`config.mk`:
```
export PLATFORM = asap7
export DESIGN_NAME = pea_core
export DESIGN_NICKNAME = d
export VERILOG_FILES = /design/src/rtl/pea_pkg.sv /design/src/rtl/pea_horner.sv /design/src/rtl/pea_core.sv
export SDC_FILE = /design/constraint.sdc
export NUM_CORES = 2
export LEC_CHECK = 0
export BUFFER_PORTS_ARGS = -buffer_cell BUFx2_ASAP7_75t_R
export CAP_MARGIN = 20
export CELL_PAD_IN_SITES_DETAIL_PLACEMENT = 1
export CELL_PAD_IN_SITES_GLOBAL_PLACEMENT = 1
export CORE_MARGIN = 2
export CORE_UTILIZATION = 44
export CORNER = BC
export CTS_BUF_LIST = BUFx16f_ASAP7_75t_R
export DETAILED_ROUTE_END_ITERATION = 6
export GPL_ROUTABILITY_DRIVEN = 0
export PLACE_DENSITY = 0.76
export SLEW_MARGIN = 30
export SYNTH_ARGS = -nofsm -noshare
export SYNTH_HDL_FRONTEND = slang
export SYNTH_HIERARCHICAL = 1
export SYNTH_MINIMUM_KEEP_SIZE = 0
export SYNTH_SLANG_ARGS = --single-unit
```
`constraint.sdc`:
```
# times in ps, capacitances in fF
create_clock -name clk -period 1169 [get_ports clk]
set_input_delay 233.8 -clock clk [delete_from_list [all_inputs] [get_ports clk]]
set_output_delay 233.8 -clock clk [all_outputs]
set_load 1 [all_outputs]
```
`src/rtl/pea_pkg.sv`:
```
// pea_pkg: shared definitions for the Polynomial Evaluation Accelerator core.
//   Mode encodings sampled with invoke, opcodes, status codes, FSM states,
//   and polynomial storage limits.
package pea_pkg;

   localparam int NUM_POLY   = 8;
   localparam int MAX_DEGREE = 10;
   localparam int DEG_W      = 4;   // holds 0..MAX_DEGREE

   typedef enum logic [1:0] {
      MODE_SETUP_INSTR = 2'b00,
      MODE_INSTR       = 2'b01,
      MODE_OUTPUT      = 2'b10
   } pea_mode_e;

   localparam logic [7:0] OP_STP = 8'h01;
   localparam logic [7:0] OP_EVP = 8'h02;
   localparam logic [7:0] OP_RST = 8'h03;

   localparam logic [1:0] ST_OK     = 2'd0;
   localparam logic [1:0] ST_BAD_OP = 2'd1;
   localparam logic [1:0] ST_UNDEF  = 2'd2;
   localparam logic [1:0] ST_DEG    = 2'd3;

   typedef enum logic [2:0] {
      S_IDLE,
      S_GC_POP,
      S_GC_DECODE,
      S_EXEC,
      S_EVAL,
      S_OUT_WR,
      S_DONE
   } pea_state_e;

endpackage

```
`src/rtl/pea_horner.sv`:
```
// pea_horner: sequential Horner evaluator, one step per cycle.
//   start    : load acc with c_deg and latch x (caller pops x that cycle)
//   x_in     : evaluation point, signed
//   deg_in   : polynomial degree
//   coef_in  : coefficient addressed by coef_idx (combinational read port)
//   coef_idx : index of the coefficient needed this cycle
//   last     : the final accumulator update happens at the coming edge
//   acc_nxt  : value the accumulator takes at the coming edge
module pea_horner
   import pea_pkg::*;
#(
   parameter int CW   = 16,
   parameter int ACCW = 32
) (
   input  logic                   clk,
   input  logic                   rst,
   input  logic                   start,
   input  logic signed [CW-1:0]   x_in,
   input  logic [DEG_W-1:0]       deg_in,
   input  logic signed [CW-1:0]   coef_in,
   output logic [DEG_W-1:0]       coef_idx,
   output logic                   last,
   output logic [ACCW-1:0]        acc_nxt
);

   logic [ACCW-1:0]  acc_q, acc_d, x_q, x_d;
   logic [DEG_W-1:0] cnt_q, cnt_d;   // Horner steps still to run
   logic             busy;

   assign busy     = (cnt_q != '0);
   // While idle the port points at the leading coefficient so start can load it.
   assign coef_idx = busy ? cnt_q - DEG_W'(1) : deg_in;
   assign acc_nxt  = acc_d;

   always_comb begin
      acc_d = acc_q;
      x_d   = x_q;
      cnt_d = cnt_q;
      last  = 1'b0;
      if (start) begin
         acc_d = ACCW'(coef_in);   // sign-extending cast
         x_d   = ACCW'(x_in);
         cnt_d = deg_in;
         last  = (deg_in == '0);
      end else if (busy) begin
         // Low 32 bits of the product are sign-agnostic, so plain * suffices.
         acc_d = acc_q * x_q + ACCW'(coef_in);
         cnt_d = cnt_q - DEG_W'(1);
         last  = (cnt_q == DEG_W'(1));
      end
   end

   always_ff @(posedge clk or negedge rst) begin
      if (!rst) begin
         acc_q <= '0;
         x_q   <= '0;
         cnt_q <= '0;
      end else begin
         acc_q <= acc_d;
         x_q   <= x_d;
         cnt_q <= cnt_d;
      end
   end

endmodule

```
`src/rtl/pea_core.sv`:
```
// pea_core: PEA controller and datapath (CFDF actor with three modes).
//   clk, rst                 : clock, async active-low reset
//   command_in / data_in     : heads of the command / data input FIFOs
//   command_count/data_count : FIFO populations
//   invoke, next_mode_in     : fire request and mode (SETUP_INSTR/INSTR/OUTPUT)
//   rd_in_command/rd_in_data : FIFO pop strobes
//   FC                       : firing-complete pulse
//   wr_out, data_out_*       : output FIFO push with result and status words
//   instr, arg2              : decoded command fields for the enable block
//   wr_addr_command          : commands consumed; rd_addr_command: commands retired
module pea_core
   import pea_pkg::*;
#(
   parameter  int BUFFER_SIZE = 1024,
   parameter  int WIDTH       = 16,
   parameter  int OUT_WIDTH   = 32,
   localparam int AW          = $clog2(BUFFER_SIZE)
) (
   input  logic                 clk,
   input  logic                 rst,
   input  logic [WIDTH-1:0]     command_in,
   input  logic [WIDTH-1:0]     data_in,
   input  logic                 invoke,
   input  logic [1:0]           next_mode_in,
   input  logic [AW-1:0]        data_count,
   input  logic [AW-1:0]        command_count,
   output logic                 rd_in_command,
   output logic                 rd_in_data,
   output logic                 FC,
   output logic                 wr_out,
   output logic [OUT_WIDTH-1:0] data_out_result,
   output logic [OUT_WIDTH-1:0] data_out_status,
   output logic [7:0]           instr,
   output logic [4:0]           arg2,
   output logic [AW-1:0]        wr_addr_command,
   output logic [AW-1:0]        rd_addr_command
);

   pea_state_e                     state_q, state_d;
   logic [WIDTH-1:0]               cmd_q, cmd_d;
   logic [7:0]                     instr_q, instr_d;
   logic [2:0]                     arg1_q, arg1_d;
   logic [4:0]                     arg2_q, arg2_d;
   logic [AW-1:0]                  wr_addr_q, wr_addr_d, rd_addr_q, rd_addr_d;
   logic [DEG_W-1:0]               cnt_q, cnt_d;      // STP coefficient index
   logic [NUM_POLY-1:0]            valid_q, valid_d;
   logic [NUM_POLY-1:0][DEG_W-1:0] deg_q, deg_d;
   logic [OUT_WIDTH-1:0]           res_q, res_d, stat_q, stat_d;
   logic [OUT_WIDTH-1:0]           dres_q, dres_d, dstat_q, dstat_d;

   logic signed [WIDTH-1:0]        coef_mem [NUM_POLY][MAX_DEGREE+1];

   logic                           coef_we, pop_data, h_start, h_last;
   logic [DEG_W-1:0]               h_idx;
   logic [OUT_WIDTH-1:0]           h_acc_nxt;
   logic signed [WIDTH-1:0]        h_coef;

   assign h_coef = coef_mem[arg1_q][h_idx];

   pea_horner #(.CW(WIDTH), .ACCW(OUT_WIDTH)) u_horner (
      .clk      (clk),
      .rst      (rst),
      .start    (h_start),
      .x_in     (data_in),
      .deg_in   (deg_q[arg1_q]),
      .coef_in  (h_coef),
      .coef_idx (h_idx),
      .last     (h_last),
      .acc_nxt  (h_acc_nxt)
   );

   // Pop strobes are decoded from the current state and FIFO count so a pop
   // lines up with the head word the FIFO presents in the same cycle.
   assign rd_in_command   = (state_q == S_GC_POP) && (command_count != '0);
   assign rd_in_data      = pop_data;
   assign FC              = (state_q == S_DONE);
   assign wr_out          = (state_q == S_OUT_WR);
   assign data_out_result = dres_q;
   assign data_out_status = dstat_q;
   assign instr           = instr_q;
   assign arg2            = arg2_q;
   assign wr_addr_command = wr_addr_q;
   assign rd_addr_command = rd_addr_q;

   always_comb begin
      state_d   = state_q;
      cmd_d     = cmd_q;
      instr_d   = instr_q;
      arg1_d    = arg1_q;
      arg2_d    = arg2_q;
      wr_addr_d = wr_addr_q;
      rd_addr_d = rd_addr_q;
      cnt_d     = cnt_q;
      valid_d   = valid_q;
      deg_d     = deg_q;
      res_d     = res_q;
      stat_d    = stat_q;
      dres_d    = dres_q;
      dstat_d   = dstat_q;
      coef_we   = 1'b0;
      pop_data  = 1'b0;
      h_start   = 1'b0;

      unique case (state_q)
         S_IDLE: begin
            // Reserved mode 2'b11 is not fired.
            if (invoke) begin
               case (next_mode_in)
                  MODE_SETUP_INSTR: state_d = S_GC_POP;
                  MODE_INSTR: begin
                     state_d = S_EXEC;
                     cnt_d   = '0;
                  end
                  MODE_OUTPUT: begin
                     state_d   = S_OUT_WR;
                     dres_d    = res_q;
                     dstat_d   = stat_q;
                     rd_addr_d = rd_addr_q + 1'b1;
                  end
                  default: ;
               endcase
            end
         end
         S_GC_POP: begin
            if (command_count != '0) begin
               cmd_d   = command_in;
               state_d = S_GC_DECODE;
            end
         end
         S_GC_DECODE: begin
            instr_d   = cmd_q[15:8];
            arg1_d    = cmd_q[7:5];
            arg2_d    = cmd_q[4:0];
            wr_addr_d = wr_addr_q + 1'b1;
            state_d   = S_DONE;
         end
         S_EXEC: begin
            case (instr_q)
               OP_STP: begin
                  if (arg2_q > 5'(MAX_DEGREE)) begin
                     stat_d  = OUT_WIDTH'(ST_DEG);
                     state_d = S_DONE;
                  end else if (data_count != '0) begin
                     pop_data = 1'b1;
                     coef_we  = 1'b1;
                     cnt_d    = cnt_q + 1'b1;
                     if (cnt_q == arg2_q[DEG_W-1:0]) begin
                        valid_d[arg1_q] = 1'b1;
                        deg_d[arg1_q]   = arg2_q[DEG_W-1:0];
                        stat_d          = OUT_WIDTH'(ST_OK);
                        state_d         = S_DONE;
                     end
                  end
               end
               OP_EVP: begin
                  if (!valid_q[arg1_q]) begin
                     res_d   = '0;
                     stat_d  = OUT_WIDTH'(ST_UNDEF);
                     state_d = S_DONE;
                  end else if (data_count != '0) begin
                     pop_data = 1'b1;
                     h_start  = 1'b1;
                     stat_d   = OUT_WIDTH'(ST_OK);
                     if (h_last) begin
                        res_d   = h_acc_nxt;   // degree-0: result is c0
                        state_d = S_DONE;
                     end else begin
                        state_d = S_EVAL;
                     end
                  end
               end
               OP_RST: begin
                  valid_d = '0;
                  res_d   = '0;
                  stat_d  = OUT_WIDTH'(ST_OK);
                  state_d = S_DONE;
               end
               default: begin
                  stat_d  = OUT_WIDTH'(ST_BAD_OP);
                  state_d = S_DONE;
               end
            endcase
         end
         S_EVAL: begin
            if (h_last) begin
               res_d   = h_acc_nxt;
               state_d = S_DONE;
            end
         end
         S_OUT_WR: state_d = S_DONE;
         S_DONE:   state_d = S_IDLE;
         default:  state_d = S_IDLE;
      endcase
   end

   always_ff @(posedge clk or negedge rst) begin
      if (!rst) begin
         state_q   <= S_IDLE;
         cmd_q     <= '0;
         instr_q   <= '0;
         arg1_q    <= '0;
         arg2_q    <= '0;
         wr_addr_q <= '0;
         rd_addr_q <= '0;
         cnt_q     <= '0;
         valid_q   <= '0;
         deg_q     <= '0;
         res_q     <= '0;
         stat_q    <= '0;
         dres_q    <= '0;
         dstat_q   <= '0;
      end else begin
         state_q   <= state_d;
         cmd_q     <= cmd_d;
         instr_q   <= instr_d;
         arg1_q    <= arg1_d;
         arg2_q    <= arg2_d;
         wr_addr_q <= wr_addr_d;
         rd_addr_q <= rd_addr_d;
         cnt_q     <= cnt_d;
         valid_q   <= valid_d;
         deg_q     <= deg_d;
         res_q     <= res_d;
         stat_q    <= stat_d;
         dres_q    <= dres_d;
         dstat_q   <= dstat_d;
      end
   end

   // Coefficient storage needs no reset: slot validity gates every read.
   always_ff @(posedge clk) begin
      if (coef_we) coef_mem[arg1_q][cnt_q] <= data_in;
   end

endmodule

```
==> metrics.cfg <==
[grt]
grt_pass1_vias = 77900
grt_usage_pct = 12.4
grt_pass1_wl_mm = 50.8
grt_max_degree = 81
grt_overflow = 0

[route]
m4_length_mm = 4.50
vias = 86200
drt_iter0_markers = 2040
vias_per_cell = 8.85
m2_length_mm = 13.1
route.m3.wl_mm = 17.6
routed_wl_mm = 35.8
postRouteAntennaNets = 0
drt_pass1_iterations = 4
post-route-drc-count = 0
wire_per_inst_um = 3.68

[hold_path]
hold_start = cmd_q[12]
hold_end = instr[4]
hp-class = register to register
min_path_cells = 2

[place]
dp_hpwl_mm = 22.8
io_buffers = 127

[synth]
async_flop_share_pct = 13.5
synth_flop_cell = DFFHQNx1
ys_seq_area_share_pct = 38.8
yosys_register_bits = 1627
syn_area_per_cell_um2 = 0.136
synth_cell_type_count = 53
synthesis.area_um2 = 1270
postSynthCellCount = 9324
ys_warn_count = 33

[cells_and_area]
nets = 9465
area_growth_pct = 0.498
drive_above_1_share_pct = 32.1
fillers = 16900
diodes = 0

[timing]
fmax_ghz = 0.947
finalHoldViolCount = 0
fin_crit_sh_pct = 90.3
setup_tns_ps = 0
period_needed_ps = 1056
max_slew_margin_pct = 27.3
finalMaxSlewViolations = 0
clock_skew_ps = 14.6
max_slew.worst_pin.slew_ps = 233
finalSetupViolations = 0
rsz0062_at_grt = false

[setup_path]
cpMostUsedCell = FAx1
crit_fanout = 43
ff2ff_setup_slack_ps = 113
crit_type = register to register
end_kind = register
reg2reg_to = res_q[30]
r2r_cells = 29
arrival_ps = 1129
start_kind = register
critPathRequiredTime_ps = 1243
reg2reg_from = arg1_q[2]
crit_slowest_cell = DFFASRHQNx1
max_stage_delay_ps = 97

[die]
start_util_pct = 44.3
die_y_um = 57.8
fp.dieW_um = 57.8
num_rows = 198
core-area_um2 = 2870
ios = 158
dieArea_um2 = 3340

[clocking]
cts_root_buf = BUFx16f
cts_sinks = 1627
cts.path.max_buffers = 3
cts_setup_buffers = 0
post_cts_resized = 0
path_clk_slew_ps = 17
cts_tree = built
ctsHoldBuffers = 0
cts_buffers = 87
insertion_delay_ps = 86
ctsHtreeMaxLevel = 3

[flow_run]
max_cap_viol_count = 0

[outcome]
status = completed

[layout by cell type, fill, tap and decap left out, types with 99 or more instances in the layout]
cell         count
NOR2x1        1767
OA22x2         259
AO21x2         981
BUFx3          101
OA21x2         238
OAI22x1        123
BUFx16f         99
XNOR2x2        114
NAND2x1        178
DFFHQNx1      1408
INVx1          706
BUFx2          126
DFFASRHQNx1    219
TIEHIx1        219
AND2x2         310
AO21x1         801
OA211x2        184
FAx1           330
OR2x2          167
[layer usage]
metal / share of wire [%] / track usage (%)
M3: 49 / 25.8
M7: 0.014 / 0
M2: 36 / 29.1
M6: 0.036 / 0
M4: 13 / 3.58
M5: 1.9 / 1.60
[stage by stage]
stage	cell area (µm²)	setup slack [ps]	util (%)	cells	hold slack (ps)
2_1_floorplan	1280	235	-	9570	45.4
3_3_place_gp	1240	145	43.1	9569	47.8
3_5_place_dp	1240	138	43.2	9572	47.9
4_1_cts	1270	131	44.4	9729	42.8
5_1_grt	1280	93.7	44.5	9742	46.3
6_report	1280	113	44.5	9742	45.2
[area by class of cell]
cell class                 instances  area [µm²]  area share [%]
clock inverter                    69        7.49           0.586
tie                              249        10.9           0.852
tap                              596        17.4            1.36
clock buffer                      88        28.2            2.21
inverter                         703        30.9            2.42
timing repair buffer             262        25.2            1.97
multi-input combinational       6148         665            52.0
sequential                      1627         494            38.6
[state kept, by name, summed over array words and instances (netlist names)]
register and cells:
arg1_q 3, arg2 5, cmd_q 16, cnt_q 4
coef_mem 1408, data_out_result 32, data_out_status 2, deg_q 32
instr 8, rd_addr_command 10, res_q 32, stat_q 2
state_q 3, u_horner/acc_q 32, u_horner/cnt_q 4, u_horner/x_q 16
valid_q 8, wr_addr_command 10
[worst max-delay path by stage]
| stage | start | end | slack [ps] | depth (start not counted) |
|---|---|---|---|---|
| after floorplan | arg1_q[1] | res_q[31] | 235 | 39 |
| after global placement | arg1_q[2] | res_q[30] | 145 | 29 |
| after detailed placement | arg1_q[2] | res_q[30] | 138 | 29 |
| after CTS | arg1_q[2] | res_q[30] | 131 | 29 |
| after global routing | arg1_q[2] | res_q[30] | 94 | 29 |
| final | arg1_q[2] | res_q[30] | 113 | 29 |
[worst max-delay path: cells and delay by family (launching register included)]
| family | cells | cell delay (ps) |
|---|---|---|
| AO/OA/AOI/OAI | 11 | 298 |
| XOR/XNOR | 2 | 65 |
| adder cells (fa/ha/maj) | 5 | 225 |
| buffers and inverters | 7 | 183 |
| flip-flops | 1 | 97 |
| AND/OR/NAND/NOR | 4 | 137 |
[logic make-up (layout without fill, tap and decap cells)]
group	after synthesis	after routing	share of synthesized area, %
other	3	249	0.0103
flip-flops	1627	1627	38.8
buffers and inverters	1546	1122	8.98
XOR/XNOR	171	171	2.16
adder cells (fa/ha/maj)	363	363	5.64
AND/OR/NAND/NOR	2756	2756	19.9
AO/OA/AOI/OAI	2858	2858	24.5
[cell usage after synthesis (17+ instances only)]
master | instances | area, µm²
AND2x2 | 310 | 27.1
AND3x1 | 62 | 5.42
AND3x4 | 88 | 18.0
AND4x1 | 35 | 3.57
AO21x1 | 802 | 70.2
AO21x2 | 980 | 100
AO221x1 | 43 | 6.27
AO22x1 | 43 | 5.64
AO32x1 | 17 | 1.98
AOI21x1 | 28 | 3.27
BUFx12f | 78 | 20.5
BUFx2 | 565 | 41.2
BUFx3 | 126 | 11.0
BUFx6f | 74 | 10.8
DFFASRHQNx1 | 219 | 83.0
DFFHQNx1 | 1408 | 411
FAx1 | 330 | 67.4
INVx1 | 700 | 30.6
MAJx2 | 33 | 4.33
NAND2x1 | 185 | 16.2
NOR2x1 | 1767 | 155
OA211x2 | 184 | 21.5
OA21x2 | 238 | 24.3
OA222x2 | 61 | 10.7
OA22x2 | 259 | 37.8
OAI21x1 | 39 | 4.55
OAI22x1 | 123 | 17.9
OR2x2 | 167 | 14.6
OR3x1 | 90 | 7.87
OR4x1 | 33 | 3.37
XNOR2x2 | 114 | 18.3
XOR2x2 | 50 | 8.02
Power is left out: the tool's default activity adds up to more than one toggle a clock period on the data nets, which glitch-free logic cannot reach.
